==> config.mk <==
export PLATFORM = ihp-sg13g2
export DESIGN_NAME = sram_arbiter_flat
export DESIGN_NICKNAME = d
export VERILOG_FILES = /design/src/rtl/sram_arbiter_if.sv /design/src/rtl/sram_arbiter.sv /design/src/flat_wrapper.sv
export SDC_FILE = /design/constraint.sdc
export NUM_CORES = 1
export LEC_CHECK = 0
export ABC_AREA = 1
export BUFFER_PORTS_ARGS = -buffer_cell sg13g2_buf_1
export CORE_UTILIZATION = 49
export CTS_CLUSTER_DIAMETER = 40
export CTS_CLUSTER_SIZE = 6
export DETAILED_ROUTE_END_ITERATION = 7
export GPL_TIMING_DRIVEN = 0
export PLACE_DENSITY = 0.87
export REMOVE_ABC_BUFFERS = 1
export SLEW_MARGIN = 15
export SYNTH_ARGS = -nofsm -noshare
export SYNTH_HDL_FRONTEND = slang
export SYNTH_SLANG_ARGS = --single-unit
export TNS_END_PERCENT = 30
==> constraint.sdc <==
create_clock -name clk -period 1.7 [get_ports clk]
set_input_delay 0.34 -clock clk [delete_from_list [all_inputs] [get_ports clk]]
set_output_delay 0.34 -clock clk [all_outputs]
set_load 0.02 [all_outputs]
==> src/rtl/sram_arbiter_if.sv <==
// Requester-side and SRAM-side signal bundle for sram_arbiter.
// slave is the arbiter's view; master is the requesters plus SRAM macro.
interface sram_arbiter_if #(
  parameter int NUM_REQ = 2
);
  logic [NUM_REQ-1:0]       req_valid;
  logic [NUM_REQ-1:0]       req_write;
  logic [NUM_REQ-1:0][31:0] req_addr;
  logic [NUM_REQ-1:0][31:0] req_wdata;
  logic [NUM_REQ-1:0]       req_ready;
  logic [NUM_REQ-1:0]       resp_valid;
  logic [31:0]              resp_rdata;
  logic                     resp_err;
  logic                     mem_cs;
  logic                     mem_we_n;
  logic [31:0]              mem_addr;
  logic [31:0]              mem_wdata;
  logic [31:0]              mem_rdata;
  logic                     mem_resp;

  modport slave (
    input  req_valid, req_write, req_addr, req_wdata, mem_rdata, mem_resp,
    output req_ready, resp_valid, resp_rdata, resp_err,
           mem_cs, mem_we_n, mem_addr, mem_wdata
  );

  modport master (
    output req_valid, req_write, req_addr, req_wdata, mem_rdata, mem_resp,
    input  req_ready, resp_valid, resp_rdata, resp_err,
           mem_cs, mem_we_n, mem_addr, mem_wdata
  );
endinterface

==> src/rtl/sram_arbiter.sv <==
// Round-robin arbiter sharing one single-port word SRAM between NUM_REQ requesters.
// Each access runs IDLE -> ACCESS -> COMPLETE; out-of-range addresses skip ACCESS.
module sram_arbiter #(
  parameter int NUM_REQ = 2,
  parameter int DEPTH   = 1024
) (
  input logic           clk,
  input logic           reset,
  sram_arbiter_if.slave arb_if
);
  localparam int PW = $clog2(NUM_REQ);

  typedef enum logic [1:0] {IDLE, ACCESS, COMPLETE} state_e;

  state_e              state_q, state_d;
  logic [PW-1:0]       rr_ptr_q, rr_ptr_d;
  logic [PW-1:0]       owner_q;
  logic                write_q;
  logic                oor_q;
  logic [31:0]         rdata_q;
  logic                mem_cs_q, mem_we_n_q;
  logic [31:0]         mem_addr_q, mem_wdata_q;

  logic [PW-1:0]       winner, idx;
  logic                found;
  logic                any_req, handshake;
  logic [31:0]         win_addr;
  logic                win_oor;
  logic [NUM_REQ-1:0]  req_ready, resp_valid;
  logic [31:0]         resp_rdata;
  logic                resp_err;

  // First valid requester at or after rr_ptr, wrapping.
  always_comb begin
    winner = rr_ptr_q;
    found  = 1'b0;
    idx    = rr_ptr_q;
    for (int k = 0; k < NUM_REQ; k++) begin
      idx = PW'((int'(rr_ptr_q) + k) % NUM_REQ);
      if (!found && arb_if.req_valid[idx]) begin
        found  = 1'b1;
        winner = idx;
      end
    end
  end

  assign any_req   = |arb_if.req_valid;
  assign handshake = (state_q == IDLE) && any_req;
  assign win_addr  = arb_if.req_addr[winner];
  assign win_oor   = win_addr >= 32'(DEPTH);
  assign rr_ptr_d  = (winner == PW'(NUM_REQ - 1)) ? '0 : winner + 1'b1;

  always_ff @(posedge clk) begin
    if (reset) state_q <= IDLE;
    else       state_q <= state_d;
  end

  always_comb begin
    state_d = state_q;
    case (state_q)
      IDLE:     if (any_req) state_d = win_oor ? COMPLETE : ACCESS;
      ACCESS:   state_d = COMPLETE;
      COMPLETE: state_d = IDLE;
      default:  state_d = IDLE;
    endcase
  end

  always_comb begin
    req_ready  = '0;
    resp_valid = '0;
    resp_err   = 1'b0;
    resp_rdata = '0;
    case (state_q)
      IDLE: if (any_req) req_ready[winner] = 1'b1;
      COMPLETE: begin
        resp_valid[owner_q] = 1'b1;
        if (oor_q)        resp_err   = 1'b1;
        else if (write_q) resp_err   = ~arb_if.mem_resp;
        else              resp_rdata = rdata_q;
      end
      default: ;
    endcase
  end

  // SRAM port is registered so the macro sees clean levels for the whole ACCESS cycle.
  always_ff @(posedge clk) begin
    if (reset) begin
      rr_ptr_q    <= '0;
      owner_q     <= '0;
      write_q     <= 1'b0;
      oor_q       <= 1'b0;
      rdata_q     <= '0;
      mem_cs_q    <= 1'b0;
      mem_we_n_q  <= 1'b1;
      mem_addr_q  <= '0;
      mem_wdata_q <= '0;
    end else begin
      mem_cs_q   <= 1'b0;
      mem_we_n_q <= 1'b1;
      if (handshake) begin
        rr_ptr_q <= rr_ptr_d;
        owner_q  <= winner;
        write_q  <= arb_if.req_write[winner];
        oor_q    <= win_oor;
        if (!win_oor) begin
          mem_cs_q    <= 1'b1;
          mem_we_n_q  <= ~arb_if.req_write[winner];
          mem_addr_q  <= win_addr;
          mem_wdata_q <= arb_if.req_wdata[winner];
        end
      end
      if (state_q == ACCESS && !write_q) rdata_q <= arb_if.mem_rdata;
    end
  end

  assign arb_if.req_ready  = req_ready;
  assign arb_if.resp_valid = resp_valid;
  assign arb_if.resp_rdata = resp_rdata;
  assign arb_if.resp_err   = resp_err;
  assign arb_if.mem_cs     = mem_cs_q;
  assign arb_if.mem_we_n   = mem_we_n_q;
  assign arb_if.mem_addr   = mem_addr_q;
  assign arb_if.mem_wdata  = mem_wdata_q;
endmodule

==> src/flat_wrapper.sv <==
// flat-port wrapper written by rule: the top's interface ports become plain ports
module sram_arbiter_flat 
#(
  parameter int NUM_REQ = 2,
  parameter int DEPTH   = 1024
)
  (clk, reset, arb_if_req_valid, arb_if_req_write, arb_if_req_addr, arb_if_req_wdata, arb_if_mem_rdata, arb_if_mem_resp, arb_if_req_ready, arb_if_resp_valid, arb_if_resp_rdata, arb_if_resp_err, arb_if_mem_cs, arb_if_mem_we_n, arb_if_mem_addr, arb_if_mem_wdata);
  sram_arbiter_if #(.NUM_REQ(NUM_REQ)) arb_if_i ();
  input logic clk;
  input logic reset;
  input wire logic [$bits(arb_if_i.req_valid)-1:0] arb_if_req_valid;
  input wire logic [$bits(arb_if_i.req_write)-1:0] arb_if_req_write;
  input wire logic [$bits(arb_if_i.req_addr)-1:0] arb_if_req_addr;
  input wire logic [$bits(arb_if_i.req_wdata)-1:0] arb_if_req_wdata;
  input wire logic [$bits(arb_if_i.mem_rdata)-1:0] arb_if_mem_rdata;
  input wire logic [$bits(arb_if_i.mem_resp)-1:0] arb_if_mem_resp;
  output wire logic [$bits(arb_if_i.req_ready)-1:0] arb_if_req_ready;
  output wire logic [$bits(arb_if_i.resp_valid)-1:0] arb_if_resp_valid;
  output wire logic [$bits(arb_if_i.resp_rdata)-1:0] arb_if_resp_rdata;
  output wire logic [$bits(arb_if_i.resp_err)-1:0] arb_if_resp_err;
  output wire logic [$bits(arb_if_i.mem_cs)-1:0] arb_if_mem_cs;
  output wire logic [$bits(arb_if_i.mem_we_n)-1:0] arb_if_mem_we_n;
  output wire logic [$bits(arb_if_i.mem_addr)-1:0] arb_if_mem_addr;
  output wire logic [$bits(arb_if_i.mem_wdata)-1:0] arb_if_mem_wdata;
  assign arb_if_i.req_valid = arb_if_req_valid;
  assign arb_if_i.req_write = arb_if_req_write;
  assign arb_if_i.req_addr = arb_if_req_addr;
  assign arb_if_i.req_wdata = arb_if_req_wdata;
  assign arb_if_i.mem_rdata = arb_if_mem_rdata;
  assign arb_if_i.mem_resp = arb_if_mem_resp;
  assign arb_if_req_ready = arb_if_i.req_ready;
  assign arb_if_resp_valid = arb_if_i.resp_valid;
  assign arb_if_resp_rdata = arb_if_i.resp_rdata;
  assign arb_if_resp_err = arb_if_i.resp_err;
  assign arb_if_mem_cs = arb_if_i.mem_cs;
  assign arb_if_mem_we_n = arb_if_i.mem_we_n;
  assign arb_if_mem_addr = arb_if_i.mem_addr;
  assign arb_if_mem_wdata = arb_if_i.mem_wdata;
  sram_arbiter #(.NUM_REQ(NUM_REQ), .DEPTH(DEPTH)) u_core (.clk(clk), .reset(reset), .arb_if(arb_if_i));
endmodule
==> results of run 1 <==
path summary, 6_finish.rpt:
path	end	slack (ns)	cells after the start
worst max-delay path	u_core.arb_if.mem_wdata[30]$_SDFFE_PP0P_	-0.11	20
worst min register to register	u_core.arb_if.mem_addr[15]$_SDFFE_PP0P_	0.27	1
worst max register to register	u_core.arb_if.mem_wdata[30]$_SDFFE_PP0P_	-0.11	20
worst min-delay path	u_core.rdata_q[23]$_SDFFE_PP0P_	0.25	3
cell type report:
| class | instances | area [um2] |
|---|---|---|
| clock buffer | 17 | 749 |
| clock inverter | 8 | 43.5 |
| fill | 950 | 5220 |
| inverter | 57 | 314 |
| multi-input combinational | 434 | 4200 |
| sequential | 104 | 5100 |
| tie | 104 | 755 |
| timing repair buffer | 380 | 3630 |
worst max-delay path, delay by kind of cell, from the launching register on:
kind            cells  cell delay [ns]
compound gates      1             0.08
buf+inv             9             0.75
flops               1             0.20
simple gates       10             0.67
report_power, final:
| group | internal [W] | total [W] | switching (W) |
|---|---|---|---|
| clock | 0.00142 | 0.00217 | 0.000744 |
| combinational | 0.000284 | 0.000591 | 0.000306 |
| sequential | 0.00332 | 0.00332 | 0.00000535 |
| total | 0.00502 | 0.00608 | 0.00106 |
through the flow:
| stage | area [um2] | utilization, % | power (W) | worst slack, ns | TNS [ns] |
|---|---|---|---|---|---|
| 2_1_floorplan | 10300 | - | 0.00365 | -1.58 | -96.85 |
| 6_report | 14800 | 73.9 | 0.00608 | -0.114 | -5.15 |
| 5_1_grt | 14800 | 73.9 | 0.00626 | -0.256 | -13.52 |
| 3_3_place_gp | 12200 | 61.2 | 0.00381 | -2.80 | -197.65 |
| 4_1_cts | 14300 | 71.6 | 0.00606 | -0.0324 | -0.252 |
| 3_5_place_dp | 12800 | 64.2 | 0.00383 | -1.46 | -75.21 |
cell families (layout without fill, tap and decap cells):
logic type | count (synthesis) | in the layout | synth area share [%]
AOI/OAI and AO/OA | 81 | 81 | 7.26
buffers and inverters | 109 | 462 | 8.89
DFF | 104 | 104 | 50.3
muxes | 42 | 42 | 7.53
other | 1 | 104 | 0.0717
and+or+nand+nor | 311 | 311 | 25.9
sequential cells by signal, summed over array words and instances, names as in the netlist:
| signal | count |
|---|---|
| u_core.oor_q | 1 |
| u_core.arb_if.mem_wdata | 32 |
| u_core.arb_if.mem_we_n | 1 |
| u_core.rr_ptr_q | 1 |
| u_core.write_q | 1 |
| u_core.state_q | 2 |
| u_core.rdata_q | 32 |
| u_core.arb_if.mem_addr | 32 |
| u_core.owner_q | 1 |
| u_core.arb_if.mem_cs | 1 |
what timing repair did:
action	CTS	global route
pin swaps	12	21
setup buffers	18	14
gates cloned	0	0
hold buffers	0	0
setup endpoints to repair	88	93
gates resized for setup	104	38
metal layers:
| layer | wire (um) | vias up | global-route usage, % |
|---|---|---|---|
| Metal1 | - | 3019 | - |
| Metal3 | 10400 | 195 | 14.7 |
| Metal5 | 0 | - | 0 |
| Metal4 | 1320 | 0 | 0.467 |
| Metal2 | 16200 | 2588 | 30.3 |
cell usage in the layout (no fill, tap or decap):
master	instances
tiehi	104
nand2b_2	1
nand3_1	103
buf_2	18
nand2b_1	13
inv_2	2
nand2_1	90
nand3b_1	3
dfrbpq_2	1
buf_4	6
inv_1	63
nor2_1	20
buf_1	326
buf_8	17
nor3_1	33
o21ai_1	43
dfrbpq_1	103
nor2_2	8
nor3_2	1
mux2_1	42
nand2_2	12
nor2b_2	5
buf_16	30
nor2b_1	22
a21oi_1	38
==> metrics, run 1 <==
status finished with violations; failing checks max-fanout violations, negative setup slack; Starting Density 50.6%; most common cell in the netlist dfrbpq_1; Root Buffer buf_8; top post-synthesis cells by area dfrbpq_1 (50%), nand3_1 (9.2%), mux2_1 (7.5%); DR DRC count 0; gr usage total 10.9%; DR pass1 iterations 5; highest clock rate 551 MHz; hpwl dp 22.0 mm; Pins Over Slew Limit 0; Max Cap Violations 0; TritonCTS Buffers 17; clock sink count 104; worst skew pair latency a little under 0.3 ns; max-fanout violation count 1; Lkg Pwr 426 nW; Die W 179 um; Critical Path Source u_core.rr_ptr_q$_SDFFE_PP0P_; CTS clk-pin slew, worst paths 0.03 ns; Yosys top cell area share 50.3%; final hold slack 0.251 ns; core region area 20000 um2; die area 32000 um2; total gr overflow 0; vias in the first global route 5690; Avg WL per Cell 25.3 um; ANT cells 0; synth warn 1; pin count of the biggest net entering global routing 17; Routed Wire Length 27.9 mm; via-per-instance ratio 5.26; Port Buf Inserts roughly 270; Via Count 5802; share of layout cells above drive strength 1 9.15%; fin worst setup slack -0.114 ns; Area Overhead vs Synth 46.0%; H-tree Lvls 4; Site Rows 37; Synth Area per Inst 15.6 um2; die height 179 um; Pwr Density 411 nW/um2; Crit. End Element flop; period utilisation layout 107%; Non-Filler Instances 1104; Final min period 1.81 ns; clk_skew about 0.0072 ns; slew of the pin with the lowest slew margin 0.225 ns; Iteration-0 DRC Markers 405; Setup crit start kind flop; Distinct cells, synth 21; FF+latch count, synth 104; launching point of the worst reg2reg path u_core.rr_ptr_q$_SDFFE_PP0P_; final hold viol count 0; # Taps 0; I/O pin cnt 270; Synth Flop Type dfrbpq_1; CTS tree done; crit path DAT 1.99 ns; RSZ-0062 raised after global routing yes; worst vdd ir 5090 uV; antenna viol nets, final 0; slowest cell on the critical path dfrbpq_2; placed cells 1051; most frequent CP cell nand2_2; leading area contributor after synthesis dfrbpq_1; mapped cell area 10100 um2; post-synthesis sequential area ratio around half; clk buf depth 2; relative slew slack between 90% and 100%; final layout net count 1265; Crit path largest cell delay 0.20 ns; cells after synthesis roughly 650; most instantiated cells after synthesis dfrbpq_1 (104), nand3_1 (103), nand2_1 (98); class of the worst hold path input port to flop; HP Start arb_if_mem_rdata[23]; CP max FO 8; Crit Path Class flop to flop; critical path cell sequence nand2_2, nand2_2, buf_8, nand2_2, buf_8, buf_16, buf_16, nand2_2, o21ai_1, buf_1, inv_2, nand2_2, nor2_2, nand2_2, nor3_2, buf_8, buf_16, buf_16, nand3_1, nand2_1; initial antenna violation count 0; Final GP Congestion 0.581; final setup vio count 65; Critical Path RT between 1.5 and 2 ns; global-route wire length before repair 39.7 mm
Note: power is estimated with default switching activity, not from simulation.
==> inputs of run 2 (changes only) <==
--- a/config.mk
+++ b/config.mk
@@ -6,13 +6,15 @@
 export NUM_CORES = 1
 export LEC_CHECK = 0
 export ABC_AREA = 1
+export ABC_CLOCK_PERIOD_IN_PS = 1700
 export BUFFER_PORTS_ARGS = -buffer_cell sg13g2_buf_1
-export CORE_UTILIZATION = 49
+export CORE_UTILIZATION = 50
+export CTS_BUF_LIST = sg13g2_buf_2 sg13g2_buf_4 sg13g2_buf_8
 export CTS_CLUSTER_DIAMETER = 40
 export CTS_CLUSTER_SIZE = 6
 export DETAILED_ROUTE_END_ITERATION = 7
 export GPL_TIMING_DRIVEN = 0
-export PLACE_DENSITY = 0.87
+export PLACE_DENSITY = 0.88
 export REMOVE_ABC_BUFFERS = 1
 export SLEW_MARGIN = 15
 export SYNTH_ARGS = -nofsm -noshare
==> run 2 against run 1 <==
The run still ends with max-fanout violations, negative setup slack unresolved. Worst hold slack gained 0.019 ns. Die area is 1.6% lower. Via count down 2.5%. Sequential power barely moved. Sequential cell count stayed put. Routed wire length is 5.1% lower. Sequential share of layout area increased by 1.7 points. Non-clock buffer count is 6 lower. Critical endpoint is now u_core.arb_if.mem_wdata[24]$_SDFFE_PP0P_.
==> metrics, run 2 (synthesized netlist as in run 1, its figures left out) <==
status finished with violations; failing checks max-fanout violations, negative setup slack; die area 31400 um2 (-1.6%); wl on Metal2 15.2 mm (-5.8%); clock sink count 104 (unchanged); die height 177 um (-0.81%); GRT Metal2 Usage 30.4% (+0.060 points); Final GP Congestion 0.589 (+1.3%); core region area 19800 um2 (-1.0%); final setup vio count 51 (-22%); Crit Path Class flop to flop; global-route wire length before repair 39.0 mm (-1.8%); Pins Over Slew Limit 0 (unchanged); CTS clk-pin slew, worst paths 0.04 ns (about the same); share of layout cells above drive strength 1 8.83% (-0.31 points); crit path DAT 1.86 ns (-0.13 ns); TritonCTS Buffers 17 (unchanged); worst vdd ir 3490 uV (-31%); final hold slack 0.269 ns (+0.0188 ns); period utilisation layout 103% (-3.7 points); DR pass1 iterations 5 (unchanged); antenna viol nets, final 0 (unchanged); GR Util Metal3 15.1% (+0.40 points); RSZ-0062 raised after global routing yes; Root Buffer buf_8; highest-count cells in the layout ignoring fill and taps buf_1 (324), tiehi (104), nand3_1 (103), dfrbpq_1 (103), nand2_1 (88); H-tree Lvls 4 (unchanged); pin count of the biggest net entering global routing 17 (unchanged); setup_tns -1.27 ns (+3.87 ns); Via Count 5657 (-2.5%); Die W 177 um (-0.81%); highest clock rate 571 MHz (+3.6%); gr usage total 11.0% (+0.062 points); CP max FO 8 (unchanged); reg2reg end u_core.arb_if.mem_wdata[24]$_SDFFE_PP0P_; fin worst setup slack -0.0511 ns (+0.0631 ns); Iteration-0 DRC Markers 390 (-3.7%); relative slew slack 91.1% (about the same); # Taps 0 (unchanged); Final min period 1.75 ns (-0.0631 ns); Max Cap Violations 0 (unchanged); Crit. End Element flop; Starting Density 51.1% (+0.51 points); clk_skew 0.00723 ns (+0.0000680 ns); Area Overhead vs Synth 39.2%; I/O pin cnt 270 (unchanged); launching point of the worst reg2reg path u_core.rr_ptr_q$_SDFFE_PP0P_; worst skew pair latency 0.23 ns (-0.06 ns); Metal4 Wirelength 1.03 mm (-22%); via-per-instance ratio 5.15 (-2.0%); reg2reg setup slack -0.05 ns (+0.06 ns); Setup crit end u_core.arb_if.mem_wdata[24]$_SDFFE_PP0P_; placed cells 1049 (-0.19%); Metal3 Wirelength 10.2 mm (-2.0%); final layout net count 1259 (-0.47%); clk buf depth 2 (unchanged); Critical Path Source u_core.rr_ptr_q$_SDFFE_PP0P_; commonest non-fill, non-tap cell in the layout buf_1; class of the worst hold path flop to flop; DR DRC count 0 (unchanged); Avg WL per Cell 24.1 um (-4.6%); Non-Filler Instances 1098 (-0.54%); final core utilization 71.2% (-2.7 points); initial antenna violation count 0 (unchanged); total gr overflow 0 (unchanged); vias in the first global route 5725 (+0.62%); final hold viol count 0 (unchanged); Critical Path RT 1.81 ns (-0.06 ns); max-fanout violation count 1 (unchanged); hpwl dp 21.5 mm (-2.6%); Routed Wire Length 26.5 mm (-5.1%); Port Buf Inserts 269 (unchanged); Reg2Reg Depth 19 (-5.0%); Setup crit start kind flop; ANT cells 0 (unchanged); CTS tree done; Site Rows 37 (unchanged); Lkg Pwr 434 nW (+2.1%); grt peak-use layer Metal2; Pwr Density 373 nW/um2 (-9.4%); Hold Crit Depth 1 (-2); slew of the pin with the lowest slew margin 0.224 ns (-0.000431 ns); Metal4 Use GR 0.245% (-0.22 points)
## run 2: cell count changes in the layout (fill, tap and decap cells not counted), sizes merged
cell	delta
buf	-6
## run 2: worst max-delay path, stage by stage (launching register included)
cell and delay [ns]:
dfrbpq_2 0.20, nand2b_2 0.13, buf_8 0.09, nand2_2 0.07
buf_4 0.11, buf_8 0.07, buf_8 0.07, nand2_1 0.05
nand2_1 0.05, inv_1 0.04, nor2_1 0.05, nand2_1 0.08
nor2_2 0.07, nand2_2 0.07, nor3_2 0.09, buf_2 0.11
buf_8 0.08, buf_16 0.07, nand3_1 0.09, nand2_1 0.05
## run 2: cell type report
class	count	area, um2
fill	994	5710
sequential	104	5100
inverter	57	310
timing repair buffer	374	3280
multi-input combinational	434	4200
clock inverter	8	43.5
clock buffer	17	401
tie	104	755
## run 2: worst min-delay path by stage
stage,start,end,slack [ns]
6_report,u_core.arb_if.mem_addr[23]$_SDFFE_PP0P_,u_core.arb_if.mem_addr[23]$_SDFFE_PP0P_,0.27
5_1_grt,u_core.arb_if.mem_addr[23]$_SDFFE_PP0P_,u_core.arb_if.mem_addr[23]$_SDFFE_PP0P_,0.28
4_1_cts,u_core.arb_if.mem_addr[23]$_SDFFE_PP0P_,u_core.arb_if.mem_addr[23]$_SDFFE_PP0P_,0.28
3_5_place_dp,u_core.arb_if.mem_addr[16]$_SDFFE_PP0P_,u_core.arb_if.mem_addr[16]$_SDFFE_PP0P_,0.27
3_3_place_gp,u_core.arb_if.mem_addr[14]$_SDFFE_PP0P_,u_core.arb_if.mem_addr[14]$_SDFFE_PP0P_,0.26
2_1_floorplan,u_core.rdata_q[0]$_SDFFE_PP0P_,u_core.rdata_q[0]$_SDFFE_PP0P_,0.27
## run 2: what timing repair did
| item | in CTS | in global routing |
|---|---|---|
| hold buffers | 0 | 0 |
| endpoints found under the hold margin | 0 | 0 |
| cloned | 0 | 0 |
| setup buffers | 23 | 6 |
| gates resized for setup | 93 | 26 |
| setup endpoints to repair | 77 | 89 |
| pin swaps | 16 | 9 |
## run 2: routing by layer
layer	part of all wire [%]	vias up
Metal1	-	3004
Metal3	39	132
Metal5	0.034	-
Metal2	58	2519
Metal4	3.9	2
## run 2: metrics by stage
step	total power, W	instance area [um2]	worst slack (ns)
finish	0.00525	14100	-0.0511
global route	0.00542	14100	-0.173
CTS	0.00526	14000	-0.0347
global placement	0.00380	12200	-2.83
detailed placement	0.00383	12800	-1.29
floorplan	0.00365	10300	-1.58
## run 2: power by group
| part | internal [W] | total [W] | switching (W) |
|---|---|---|---|
| Combinational | 0.000275 | 0.000578 | 0.000303 |
| Sequential | 0.00332 | 0.00332 | 0.00000465 |
| Clock | 0.000744 | 0.00135 | 0.000607 |
| Total | 0.00433 | 0.00525 | 0.000915 |
==> inputs of run 3 (changes only) <==
--- a/config.mk
+++ b/config.mk
@@ -7,14 +7,15 @@
 export LEC_CHECK = 0
 export ABC_AREA = 1
 export ABC_CLOCK_PERIOD_IN_PS = 1700
-export BUFFER_PORTS_ARGS = -buffer_cell sg13g2_buf_1
-export CORE_UTILIZATION = 50
+export CORE_UTILIZATION = 55
 export CTS_BUF_LIST = sg13g2_buf_2 sg13g2_buf_4 sg13g2_buf_8
 export CTS_CLUSTER_DIAMETER = 40
 export CTS_CLUSTER_SIZE = 6
 export DETAILED_ROUTE_END_ITERATION = 7
+export DONT_BUFFER_PORTS = 1
+export GPL_ROUTABILITY_DRIVEN = 0
 export GPL_TIMING_DRIVEN = 0
-export PLACE_DENSITY = 0.88
+export PLACE_DENSITY_LB_ADDON = 0.12
 export REMOVE_ABC_BUFFERS = 1
 export SLEW_MARGIN = 15
 export SYNTH_ARGS = -nofsm -noshare
==> run 3 against run 2 <==
The run still ends with max-fanout violations, negative setup slack unresolved. Die area shrank 7.3%. Combinational power shrank 12%. Sequential cell count is the same. Worst hold slack lost 0.21 ns. Non-clock buffer count shrank 265. Register-to-register slack lost 0.11 ns. Routed wire length shrank 7.9%. First-iteration DRC count shrank 27%. Final cell count shrank 24%. Clock power is essentially flat.
==> metrics, run 3 (synthesized netlist as in run 1, its figures left out) <==
status finished with violations; failing checks max-fanout violations, negative setup slack; total power 0.00517 W (-1.5%); worst skew pair latency 0.34 ns (+0.11 ns); initial antenna violation count 0 (unchanged); crit path DAT 2.07 ns (+0.21 ns); antenna viol nets, final 0 (unchanged); class of the worst hold path input port to flop; clk_skew 0.00548 ns (-0.00175 ns); gr usage total 10.7% (-0.25 points); Setup crit start kind flop; total gr overflow 0 (unchanged); highest-count cells in the layout ignoring fill and taps tiehi (104), nand3_1 (103), dfrbpq_1 (103), nand2_1 (77), buf_1 (72); core region area 17900 um2 (-9.6%); Pins Over Slew Limit 0 (unchanged); critical path cell sequence nand2b_2, buf_8, nand2_2, buf_8, buf_16, buf_16, nand2_1, nand2_1, nor2_1, nand2_2, nor2_2, nand2_2, buf_1, buf_1, buf_1, buf_1, buf_1, buf_1, o21ai_1, a21oi_1; Crit Path Class flop to flop; Via Count 4825 (-15%); global-route wire length before repair 34.9 mm (-11%); Root Buffer buf_4; Pwr Density 411 nW/um2 (+10%); Critical Path RT 1.92 ns (+0.11 ns); Final min period 1.86 ns (+0.105 ns); CP max FO 6 (-2); period utilisation layout 109% (+6.2 points); commonest non-fill, non-tap cell in the layout tiehi; most frequent CP cell buf_1; slowest cell on the critical path dfrbpq_2; worst vdd ir 8580 uV (+150%); Die W 171 um (-3.7%); placed inst area 10900 um2 (-15%); final setup vio count 65 (+27%); Avg WL per Cell 29.3 um (+21%); clock sink count 104 (unchanged); CTS tree done; Storage cell area 5100 um2 (unchanged); hpwl dp 19.2 mm (-11%); I/O pin cnt 270 (unchanged); vias in the first global route 4835 (-16%); max-fanout violation count 1 (unchanged); final layout net count 994 (-21%); final instance area 12600 um2 (-11%); H-tree Lvls 4 (unchanged); slew of the pin with the lowest slew margin 0.416 ns (+0.192 ns); Site Rows 35 (-5.4%); relative slew slack 83.4% (-7.7 points); DR pass1 iterations 4 (-1); Lkg Pwr 418 nW (-3.8%); die height 171 um (-3.7%); Fill cells 825 (-17%); Crit. End Element flop; Iteration-0 DRC Markers 283 (-27%); RSZ-0062 raised after global routing yes; die area 29100 um2 (-7.3%); Crit path largest cell delay 0.20 ns (about the same); CTS clk-pin slew, worst paths 0.04 ns (about the same); Max Cap Violations 0 (unchanged); area of the multi-input gates 4440 um2 (+5.7%); fin worst setup slack -0.156 ns (-0.105 ns); Area Overhead vs Synth 24.3%; # Taps 0 (unchanged); highest clock rate 539 MHz (-5.7%); final hold viol count 0 (unchanged); clk buf depth 2 (unchanged); pin count of the biggest net entering global routing 17 (unchanged); share of layout cells above drive strength 1 15.2% (+6.4 points); Routed Wire Length 24.4 mm (-7.9%); Starting Density 56.5% (+5.4 points); Port Buf Inserts 0 (-100%); ANT cells 0 (unchanged); via-per-instance ratio 5.79 (+12%); TritonCTS Buffers 17 (unchanged); DR DRC count 0 (unchanged)
## run 3: area by class of cell
type,count,share of cell area (%)
Sequential cell,104,40.5
Inverter,57,2.49
Timing Repair Buffer,109,12.2
Clock buffer,17,3.11
Multi-Input combinational cell,434,35.3
Tie cell,104,6.00
Clock inverter,8,0.346
## run 3: repair_timing
action	4_1_cts	5_1_grt
hold buffers	0	0
resized for setup	95	69
endpoints found under the setup margin	75	97
setup buffers	26	8
pin swaps	15	23
## run 3: worst paths after layout
path,start,end,slack [ns],depth (start not counted)
min,reset,u_core.state_q[1]$_SDFFE_PP0P_,0.06,1
max reg2reg,u_core.rr_ptr_q$_SDFFE_PP0P_,u_core.state_q[1]$_SDFFE_PP0P_,-0.16,20
max,u_core.rr_ptr_q$_SDFFE_PP0P_,u_core.state_q[1]$_SDFFE_PP0P_,-0.16,20
min reg2reg,u_core.rdata_q[16]$_SDFFE_PP0P_,u_core.rdata_q[16]$_SDFFE_PP0P_,0.30,2
## run 3: routing by layer
metal,wire [um],up-vias,GRT usage [%]
Metal3,10200,150,16.5
Metal2,13200,2185,27.5
Metal5,22,-,0
Metal4,1050,4,0.141
Metal1,-,2486,-
## run 3: through the flow
step	utilization, %	TNS, ns	hold WS [ns]	setup WS (ns)	std cells
after floorplan	-	-96.85	0.270	-1.58	699
after global placement	57.4	-182.27	0.280	-2.63	699
after detailed placement	60.6	-67.07	0.282	-1.15	778
after CTS	67.8	-5.33	0.0463	-0.107	829
after global routing	70.3	-10.33	0.0179	-0.232	833
final	70.3	-2.67	0.0582	-0.156	833
## run 3: where the power goes
part | total (W) | internal [W] | switching (W)
clock network | 0.00135 | 0.000725 | 0.000620
logic | 0.000510 | 0.000230 | 0.000279
registers | 0.00332 | 0.00331 | 0.00000527
total | 0.00517 | 0.00427 | 0.000905
## run 3: worst max-delay path: cells and delay by family, from the launching register on
family,cells,cell delay (ns)
and+or+nand+nor,8,0.60
DFF,1,0.20
AOI/OAI and AO/OA,2,0.16
buffers and inverters,10,0.76
